### config.mk
export PLATFORM = ihp-sg13g2
export DESIGN_NAME = multi_dataflow_ctrl_fsm
export DESIGN_NICKNAME = d
export VERILOG_FILES = /design/src/rtl/multi_dataflow_ctrl_fsm_pkg.sv /design/src/rtl/multi_dataflow_addr_upd.sv /design/src/rtl/multi_dataflow_ctrl_fsm.sv
export SDC_FILE = /design/constraint.sdc
export NUM_CORES = 1
export LEC_CHECK = 0
export BUFFER_PORTS_ARGS = -buffer_cell sg13g2_buf_2
export CAP_MARGIN = 20
export CORE_MARGIN = 22
export CORE_UTILIZATION = 51
export DETAILED_ROUTE_END_ITERATION = 7
export GPL_TIMING_DRIVEN = 0
export PLACE_DENSITY = 0.77
export SYNTH_ARGS = -nofsm -noshare
export SYNTH_HDL_FRONTEND = slang
export SYNTH_SLANG_ARGS = --single-unit
### constraint.sdc
create_clock -name clk_i -period 2.13 [get_ports clk_i]
set_input_delay 0.426 -clock clk_i [delete_from_list [all_inputs] [get_ports clk_i]]
set_output_delay 0.426 -clock clk_i [all_outputs]
set_load 0.005 [all_outputs]
### src/rtl/multi_dataflow_ctrl_fsm_pkg.sv
// State encoding and control/status bundles for the multi-stream dataflow FSM.
// Bundle fields are sized for the largest supported configuration.
package multi_dataflow_package;

   localparam int unsigned MAX_STREAMS  = 16;
   localparam int unsigned MAX_ADDR_W   = 64;
   localparam int unsigned MAX_STRIDE_W = 32;
   localparam int unsigned MAX_ITER_W   = 32;

   typedef enum logic [2:0] {
      IDLE,
      START,
      COMPUTE,
      WAIT,
      UPDATEIDX,
      TERMINATE
   } state_fsm_t;

   typedef struct packed {
      logic [MAX_ITER_W-1:0]                     nb_iter;
      logic [MAX_STREAMS-1:0][MAX_ADDR_W-1:0]    base;
      logic [MAX_STREAMS-1:0][MAX_STRIDE_W-1:0]  stride;
   } ctrl_dataflow_fsm_t;

   typedef struct packed {
      logic                  busy;
      logic                  done;
      logic                  err;
      logic [MAX_ITER_W-1:0] iter_idx;
   } flags_dataflow_fsm_t;

   // A tile count of zero still runs one tile.
   function automatic logic [MAX_ITER_W-1:0] eff_iter(
      input logic [MAX_ITER_W-1:0] n
   );
      return (n == '0) ? MAX_ITER_W'(1) : n;
   endfunction

endpackage

### src/rtl/multi_dataflow_addr_upd.sv
// One stream address register: clear, load from base, or step by the tile stride.
// The step wraps modulo 2^ADDR_WIDTH; the stride is zero-extended.
module multi_dataflow_addr_upd #(
   parameter int unsigned ADDR_WIDTH   = 32,
   parameter int unsigned STRIDE_WIDTH = 16
) (
   input  logic                    clk,
   input  logic                    rst_n,
   input  logic                    clear,
   input  logic                    load,
   input  logic                    step,
   input  logic [ADDR_WIDTH-1:0]   base,
   input  logic [STRIDE_WIDTH-1:0] stride,
   output logic [ADDR_WIDTH-1:0]   addr
);

   logic [ADDR_WIDTH-1:0] addr_d;

   always_comb begin
      addr_d = addr;
      unique case (1'b1)
         clear:   addr_d = '0;
         load:    addr_d = base;
         step:    addr_d = addr + ADDR_WIDTH'(stride);
         default: addr_d = addr;
      endcase
   end

   always_ff @(posedge clk or negedge rst_n) begin
      if (!rst_n) addr <= '0;
      else        addr <= addr_d;
   end

endmodule

### src/rtl/multi_dataflow_ctrl_fsm.sv
// Multi-stream, multi-tile HWPE dataflow control FSM.
// Optional watchdog: define HWPE_DATAFLOW_FSM_WATCHDOG_EN.
module multi_dataflow_ctrl_fsm
   import multi_dataflow_package::*;
#(
   parameter int unsigned N_IN           = 3,
   parameter int unsigned N_OUT          = 1,
   parameter int unsigned ADDR_WIDTH     = 32,
   parameter int unsigned STRIDE_WIDTH   = 16,
   parameter int unsigned ITER_WIDTH     = 16,
   parameter int unsigned TIMEOUT_CYCLES = 4096
) (
   input  logic                                    clk_i,
   input  logic                                    rst_ni,
   input  logic                                    clear_i,
   input  logic                                    start_i,
   input  logic [ITER_WIDTH-1:0]                   nb_iter_i,
   input  logic [(N_IN+N_OUT)*ADDR_WIDTH-1:0]      base_addr_i,
   input  logic [(N_IN+N_OUT)*STRIDE_WIDTH-1:0]    tile_stride_i,
   output logic [N_IN-1:0]                         src_req_o,
   output logic [N_OUT-1:0]                        sink_req_o,
   output logic [(N_IN+N_OUT)*ADDR_WIDTH-1:0]      stream_addr_o,
   input  logic [N_IN-1:0]                         src_done_i,
   input  logic [N_OUT-1:0]                        sink_done_i,
   output logic                                    engine_start_o,
   input  logic                                    engine_done_i,
   output logic [ITER_WIDTH-1:0]                   iter_idx_o,
   output logic                                    busy_o,
   output logic                                    done_o,
   output logic                                    err_o
);

   localparam int unsigned NS = N_IN + N_OUT;

   state_fsm_t            state_q, state_d;
   ctrl_dataflow_fsm_t    ctrl;
   flags_dataflow_fsm_t   flags;

   logic [MAX_ITER_W-1:0] nb_iter_q;
   logic [MAX_ITER_W-1:0] iter_q;
   logic [N_IN-1:0]       src_flag;
   logic [N_OUT-1:0]      sink_flag;
   logic                  eng_flag;
   logic                  load;
   logic                  step;
   logic                  last;
   logic                  comp_ok;
   logic                  sink_ok;
   logic                  timeout;
   logic                  err;
   logic                  unused_bits;

   always_comb begin
      ctrl = '0;
      ctrl.nb_iter[ITER_WIDTH-1:0] = nb_iter_i;
      for (int i = 0; i < NS; i++) begin
         ctrl.base[i][ADDR_WIDTH-1:0] =
            base_addr_i[i*ADDR_WIDTH +: ADDR_WIDTH];
         ctrl.stride[i][STRIDE_WIDTH-1:0] =
            tile_stride_i[i*STRIDE_WIDTH +: STRIDE_WIDTH];
      end
   end

   assign load = (state_q == IDLE) && start_i && !clear_i;
   assign step = (state_q == UPDATEIDX) && !clear_i;
   assign last = ((iter_q + MAX_ITER_W'(1)) == nb_iter_q);

   // A done pulse counts in the same cycle it arrives.
   assign comp_ok = (&(src_flag | src_done_i)) && (eng_flag || engine_done_i);
   assign sink_ok = &(sink_flag | sink_done_i);

   always_ff @(posedge clk_i or negedge rst_ni) begin
      if (!rst_ni) state_q <= IDLE;
      else         state_q <= state_d;
   end

   always_comb begin
      state_d = state_q;
      if (clear_i) begin
         state_d = IDLE;
      end else begin
         unique case (state_q)
            IDLE:      if (start_i) state_d = START;
            START:     state_d = COMPUTE;
            COMPUTE: begin
               if (timeout)      state_d = TERMINATE;
               else if (comp_ok) state_d = WAIT;
            end
            WAIT: begin
               if (timeout)      state_d = TERMINATE;
               else if (sink_ok) state_d = UPDATEIDX;
            end
            UPDATEIDX: state_d = last ? TERMINATE : START;
            TERMINATE: state_d = IDLE;
            default:   state_d = IDLE;
         endcase
      end
   end

   // Completion flags are sticky within a tile and reset at each START.
   always_ff @(posedge clk_i or negedge rst_ni) begin
      if (!rst_ni) begin
         src_flag  <= '0;
         sink_flag <= '0;
         eng_flag  <= 1'b0;
      end else if (clear_i || state_q == START) begin
         src_flag  <= '0;
         sink_flag <= '0;
         eng_flag  <= 1'b0;
      end else if (state_q == COMPUTE) begin
         src_flag  <= src_flag | src_done_i;
         sink_flag <= sink_flag | sink_done_i;
         eng_flag  <= eng_flag | engine_done_i;
      end else if (state_q == WAIT) begin
         sink_flag <= sink_flag | sink_done_i;
      end
   end

   always_ff @(posedge clk_i or negedge rst_ni) begin
      if (!rst_ni) begin
         iter_q    <= '0;
         nb_iter_q <= '0;
      end else if (clear_i) begin
         iter_q    <= '0;
         nb_iter_q <= '0;
      end else if (load) begin
         iter_q    <= '0;
         nb_iter_q <= eff_iter(ctrl.nb_iter);
      end else if (step && !last) begin
         iter_q    <= iter_q + MAX_ITER_W'(1);
      end
   end

`ifdef HWPE_DATAFLOW_FSM_WATCHDOG_EN
   localparam int unsigned CNT_W = $clog2(TIMEOUT_CYCLES + 1);

   logic [CNT_W-1:0] wd_cnt;
   logic             err_q;
   logic             active;

   assign active  = (state_q == COMPUTE) || (state_q == WAIT);
   assign timeout = active && (wd_cnt == CNT_W'(TIMEOUT_CYCLES - 1));
   assign err     = err_q;

   always_ff @(posedge clk_i or negedge rst_ni) begin
      if (!rst_ni)                            wd_cnt <= '0;
      else if (clear_i || state_q == START)   wd_cnt <= '0;
      else if (active)                        wd_cnt <= wd_cnt + CNT_W'(1);
   end

   always_ff @(posedge clk_i or negedge rst_ni) begin
      if (!rst_ni)                err_q <= 1'b0;
      else if (clear_i || load)   err_q <= 1'b0;
      else if (timeout)           err_q <= 1'b1;
   end
`else
   localparam int unsigned unused_timeout = TIMEOUT_CYCLES;

   assign timeout = 1'b0;
   assign err     = 1'b0;
`endif

   always_comb begin
      flags          = '0;
      flags.busy     = (state_q != IDLE);
      flags.done     = (state_q == TERMINATE);
      flags.err      = err;
      flags.iter_idx = iter_q;
      src_req_o      = '0;
      sink_req_o     = '0;
      engine_start_o = 1'b0;
      if (state_q == START) begin
         src_req_o      = '1;
         sink_req_o     = '1;
         engine_start_o = 1'b1;
      end
   end

   assign busy_o      = flags.busy;
   assign done_o      = flags.done;
   assign err_o       = flags.err;
   assign iter_idx_o  = flags.iter_idx[ITER_WIDTH-1:0];
   assign unused_bits = ^{ctrl, flags};

   for (genvar g = 0; g < NS; g++) begin : g_stream
      multi_dataflow_addr_upd #(
         .ADDR_WIDTH   (ADDR_WIDTH),
         .STRIDE_WIDTH (STRIDE_WIDTH)
      ) i_addr_upd (
         .clk    (clk_i),
         .rst_n  (rst_ni),
         .clear  (clear_i),
         .load   (load),
         .step   (step),
         .base   (ctrl.base[g][ADDR_WIDTH-1:0]),
         .stride (ctrl.stride[g][STRIDE_WIDTH-1:0]),
         .addr   (stream_addr_o[g*ADDR_WIDTH +: ADDR_WIDTH])
      );
   end

endmodule

After elaboration in Yosys (flattened, before gate mapping)
Index checks and enable logic that the tools add are counted. Widths: inputs -> output; s select.

Register bits after elaboration: 200. Input port bits: 217. Output and inout port bits: 152. Word-level logic and storage cells: 71.

$add $sub $neg: 5. Equality and inequality tests: 9. Mux-type cells: 25. Bitwise gates (word level): 3. Reduce and logical (&&, ||, !) cells: 19.

Operators by type and width (count): $pmux 32 s3 (4); $mux 32 (5); $add 32x16->32 (4); $add 32x1->32 const B (1); $eq 32x32->1 (1); $logic_not 32->1 (1); $mux 3 (8); $mux 16 (1); $pmux 3 s5 (1); $reduce_bool 3->1 (4); $ne 3x3->1 const B (3); $eq 3x2->1 const B (2); $eq 3x3->1 const B (2); $mux 1 (6); $reduce_and 3->1 (2); $logic_and 1x1->1 (5); $reduce_bool 2->1 (2); $eq 3x1->1 const B (1); $logic_not 3->1 (1); $or 3x3->3 (1); $logic_not 1->1 (2); $logic_or 1x1->1 (2); $or 1x1->1 (2).

Longest topological paths before layout
Depth in word-level cells: 7. Gate-level depth with buffers: 17. Depth with buffers taken out: 12.

Hierarchy
A second synthesis with hierarchy kept.

Cell total of the unflattened synthesis: 1857. Area total of the unflattened synthesis: 25441.6 µm².

By module, submodules not included: multi_dataflow_addr_upd (times used 4, cells an instance 339, area an instance 4587.7 µm², sequential area each 1567.6 µm²); multi_dataflow_ctrl_fsm (times used 1, cells an instance 501, area an instance 7090.6 µm², sequential area each 2743.4 µm²).

Worst setup path before layout
Ideal clock, no wire load.

Kind: in2reg. Start: input port tile_stride_i[53]. End: register g_stream[3].i_addr_upd.addr[30]. Data arrival time: 2155 ps. Data required time: 2004 ps. Path slack: -151 ps. Stages: 17. Path buffers: 5. Cell sequence: buf_8 nor2_2 or4_1 buf_2 nor3_1 a221oi_1 buf_4 nor2b_1 a21oi_2 nand3_1 a221oi_1 buf_4 and4_1 buf_8 nand3_1 mux2_1 a21oi_2.

Cells in the longest elaborated chain, start to end: 2.

Ends and longest elaborated chain: start: declaration (RTL line multi_dataflow_ctrl_fsm.sv:19) `input logic [(N_IN+N_OUT)*STRIDE_WIDTH-1:0] tile_stride_i,`; $add 32x16->32 (RTL line multi_dataflow_addr_upd.sv:24) `step: addr_d = addr + ADDR_WIDTH'(stride);`; $pmux 32 s3 (RTL line multi_dataflow_addr_upd.sv:21) `unique case (1'b1)`; end signal: assignment (RTL line multi_dataflow_addr_upd.sv:31) `else addr <= addr_d;`; end: declaration (RTL line multi_dataflow_addr_upd.sv:14) `output logic [ADDR_WIDTH-1:0] addr`.

Every way passes these cells. A chain may end at the register's enable or synchronous reset.

Final worst setup path
Start: register g_stream[1].i_addr_upd.addr[1]. End: register g_stream[1].i_addr_upd.addr[30].

Cells in the longest elaborated chain, start to end: 2.

Ends and longest elaborated chain (RTL line): start: declaration (multi_dataflow_addr_upd.sv:14); start signal: assignment (multi_dataflow_addr_upd.sv:31); $add 32x16->32 (multi_dataflow_addr_upd.sv:24); $pmux 32 s3 (multi_dataflow_addr_upd.sv:21).

Every way passes these cells.

==> reports/results.md <==
| Result | Value | Unit |
| --- | --- | --- |
| Global-route congestion overflow total | 0 | - |
| Number of port buffers | 330 | - |
| Startpoint of the tightest hold check path | nb_iter_i[9] | - |
| Number of clock buffers inserted by TritonCTS | 49 | - |
| Relative slew margins | 84.5 | % |
| TNS Setup | -7.30 | ns |
| Total Routing Usage GR | 15.9 | % |
| Area of combinational cells with multiple inputs | 13900 | um2 |
| Number of detailed-route iterations in the first pass | 5 | - |
| Maximum buffer depth of the clock tree | 3 | - |
| RSZ-0062 raised after global routing | yes | - |
| Slew of the pin with the lowest slew margin | 0.388 | ns |
| Reg2reg path depth | 18 | - |
| Worst flop-to-flop path startpoint | g_stream[1].i_addr_upd.addr[1]$_DFFE_PN0P_ | - |
| Sinks on the clock net | 184 | - |
| Critical path required time | 2.39 | ns |
| Post-synthesis instance area | 25400 | um2 |
| Minimum clock period after layout | 2.35 | ns |
| Highest fanout seen on the critical path | 4 | - |
| Placeable core region | 48900 | um2 |
| H-Tree Level Count | 5 | - |
| Post-synthesis instance total | 1921 | - |
| Count of final max-slew check failures | 0 | - |
| Fillers | 2504 | - |
| WL/cell | 35.0 | um |
| Type of the worst min-delay path | input pin to flop | - |
| Finished Layout Cells | 2592 | - |
| Total placed cells including tap cells | 2368 | - |
| Class of the most critical setup path | flop to flop | - |
| Routed vias | 17400 | - |
| Count of pins on the block boundary | 369 | - |
| Area enclosed by the die boundary | 71500 | um2 |
| Via count of the first global-routing pass | 16000 | - |
| Number of unique standard cell types used by synthesis | 37 | - |
| Number of violations reported at the end of detailed-routing iteration 0 | 1756 | - |
| Final setup viols | 63 | - |
| Clock latency at the later pin of the worst-skew pair | 0.39 | ns |
| Effective utilization at floorplan | 52.0 | % |
| Data arrival at the endpoint of the critical path | 2.61 | ns |
| Antenna diode count | 0 | - |
| Least setup slack across all paths after layout | -0.222 | ns |
| Inserted tap cell count | 0 | - |
| First-pass GRT wire length | 127 | mm |
| Clock root cell | sg13g2_buf_8 | - |
| Residual antenna-violating net count after detailed routing | 0 | - |
| Nets | 2803 | - |
| Worst hold path stage count | 3 | - |
| Crit share post-route | 110 | % |
| Worst hold path endpoint | nb_iter_q[9]$_DFFE_PN0P_ | - |
| Horizontal die dimension | 267 | um |
| Clock tree from TritonCTS | done | - |
| Number of max-capacitance violations reported | 0 | - |
| Final Wtd Congestion | 0.613 | - |
| Main synth FF type | sg13g2_dfrbpq_1 | - |
| Layout overhead on the synthesized area | 29.6 | % |
| CP startpoint kind | flop | - |
| Worst clock skew | 0.0225 | ns |
| Post-route DRC violation count | 0 | - |
| PwrDens | 358 | nW/um2 |
| Estimated wirelength of the detail-placed design | 70.4 | mm |
| Core Rows | 58 | - |
| LEAKAGE | 1220 | nW |
| Count of final hold-check violations | 0 | - |
| Syn_area_per_cell | 13.2 | um2 |
| Average via count per standard cell | 6.73 | - |
| Clk pin slew, worst setup/hold paths | 0.03 | ns |
| Final WL | 90.8 | mm |
| Reg2Reg Capture Point | g_stream[1].i_addr_upd.addr[30]$_DFFE_PN0P_ | - |
| Register bit total from synthesis | 184 | - |
| Pin count of the biggest net entering global routing | 17 | - |
| Violated checks | max-fanout violations, negative setup slack | - |
| Number of max-fanout violations in the final report | 1 | - |
| Warnings, synthesis | 1 | - |
| Vert. Die Dim | 267 | um |
| Antenna violations before repair | 0 | - |
| Result of the run | complete, but fails checks | - |
| Highest clock rate | 425 | MHz |
| Worst reg2reg setup slack | -0.22 | ns |
| Sequential cell area | 9060 | um2 |
| Syn nets | 2138 | - |
| Worst vdd rail ir drop | 14200 | uV |
| Setup crit end kind | flop | - |
| Part of the Yosys area used for sequential elements | 35.4 | % |
| Fraction of layout cells with a size suffix above 1 | 23.5 | % |
## synthesized netlist by cell type, drive strengths merged, types with 28 or more instances
library cell	n	share of area (%)
a21o	33	1.7
a21oi	170	6.2
a221oi	34	1.9
a22oi	104	4.4
and2	49	1.7
buf	290	9.8
dfrbpq	184	35
inv	60	1.3
nand2	207	5.9
nand3	70	2.5
nand4	28	1.2
nor2	195	5.6
nor3	48	1.8
o21ai	172	6.1
xnor2	59	3.4
xor2	54	3.1
## cells by family (layout without fill, tap and decap cells)
kind of cell	after synthesis	in the layout	share of synthesized area [%]
and+or+nand+nor	741	741	25.3
AOI/OAI and AO/OA	513	513	20.3
buffers and inverters	350	1021	11.1
DFF	184	184	35.4
xor gates and xnor gates	113	113	6.45
muxes	19	19	1.36
other	1	1	0.0285
## placed cells by master (no fill, tap or decap), types with 18 or more instances in the layout
cell type,synthesis,layout
sg13g2_nor3_1,44,37
sg13g2_xnor2_1,59,59
sg13g2_dfrbpq_2,0,25
sg13g2_nor2b_1,22,19
sg13g2_and2_1,49,42
sg13g2_a21oi_1,166,139
sg13g2_nand3_1,70,70
sg13g2_a221oi_1,34,34
sg13g2_nand4_1,28,28
sg13g2_a21oi_2,4,31
sg13g2_nand2b_1,22,21
sg13g2_buf_16,0,23
sg13g2_a21o_1,32,32
sg13g2_buf_1,229,466
sg13g2_mux2_1,19,18
sg13g2_dfrbpq_1,184,159
sg13g2_buf_2,35,388
sg13g2_buf_8,14,60
sg13g2_nor2_1,191,178
sg13g2_nand2_1,205,196
sg13g2_o21ai_1,172,172
sg13g2_xor2_1,54,54
sg13g2_a22oi_1,104,104
sg13g2_inv_1,60,68
## power by group
part           total (mW)  internal, mW  switching (mW)
clock network        3.47          2.24            1.22
logic                2.93          1.20            1.73
registers            5.40          5.19           0.218
total                11.8          8.63            3.17
## routing by layer
layer | vias to the layer above | wire length (um) | global-route usage [%]
Metal5 | - | 135 | 0
Metal4 | 39 | 11300 | 2.95
Metal2 | 8161 | 40700 | 38.4
Metal1 | 8005 | - | -
Metal3 | 1228 | 38700 | 24.0
## timing repair
action / 4_1_cts / 5_1_grt
setup endpoints to repair: 120 / 140
resized for setup: 99 / 117
setup buffers: 135 / 106
hold buffers: 0 / 0
endpoints found under the hold margin: 0 / 0
pin swaps: 70 / 141
## registers in the layout (all words and copies together), names as in the netlist
register and count:
sink_flag 1, state_q 3, src_flag 3, g_stream.i_addr_upd.addr 128, eng_flag 1, iter_q 32, nb_iter_q 16
## worst max path at each step
stage,slack (ns),start,end
6_report,-0.22,g_stream[1].i_addr_upd.addr[1]$_DFFE_PN0P_,g_stream[1].i_addr_upd.addr[30]$_DFFE_PN0P_
5_1_grt,-0.36,g_stream[1].i_addr_upd.addr[0]$_DFFE_PN0P_,g_stream[1].i_addr_upd.addr[17]$_DFFE_PN0P_
2_1_floorplan,-0.09,tile_stride_i[16],g_stream[1].i_addr_upd.addr[30]$_DFFE_PN0P_
3_5_place_dp,-0.65,tile_stride_i[16],g_stream[1].i_addr_upd.addr[27]$_DFFE_PN0P_
3_3_place_gp,-1.00,rst_ni,nb_iter_q[1]$_DFFE_PN0P_
4_1_cts,-0.12,g_stream[1].i_addr_upd.addr[0]$_DFFE_PN0P_,g_stream[1].i_addr_upd.addr[15]$_DFFE_PN0P_
## metrics by stage
stage	setup slack [ns]	cell area, um2	utilization (%)	hold slack (ns)	power, mW
2_1_floorplan	-0.0877	25500	-	0.285	6.81
3_3_place_gp	-1.00	28500	58.2	0.297	7.83
3_5_place_dp	-0.648	29300	59.9	0.299	8.01
4_1_cts	-0.120	32100	65.5	0.188	11.5
5_1_grt	-0.359	33000	67.4	0.150	12.2
6_report	-0.222	33000	67.4	0.213	11.8
## critical path, cell delays in order, from the launching register on
cell and delay (ns):
sg13g2_dfrbpq_2 0.19, sg13g2_buf_2 0.08, sg13g2_and3_1 0.13, sg13g2_a221oi_1 0.07, sg13g2_buf_1 0.11, sg13g2_o21ai_1 0.12
sg13g2_a22oi_1 0.14, sg13g2_buf_4 0.11, sg13g2_a21o_2 0.14, sg13g2_nand2_2 0.04, sg13g2_a221oi_1 0.11, sg13g2_o21ai_1 0.14
sg13g2_buf_4 0.13, sg13g2_buf_8 0.07, sg13g2_and3_2 0.16, sg13g2_nand4_1 0.16, sg13g2_buf_8 0.12, sg13g2_or4_1 0.16
sg13g2_nand4_1 0.05
## area by class of cell
type	instances	share of cell area [%]
clock inverters	8	0.132
multi-input cells	1386	42.3
tie cells	1	0.0220
inverters	60	0.991
flip-flops and latches	184	27.5
repair buffers	652	18.0
clock buffers	49	4.56
plain buffers	252	6.55
No activity file was read; power rests on OpenSTA's default activity.
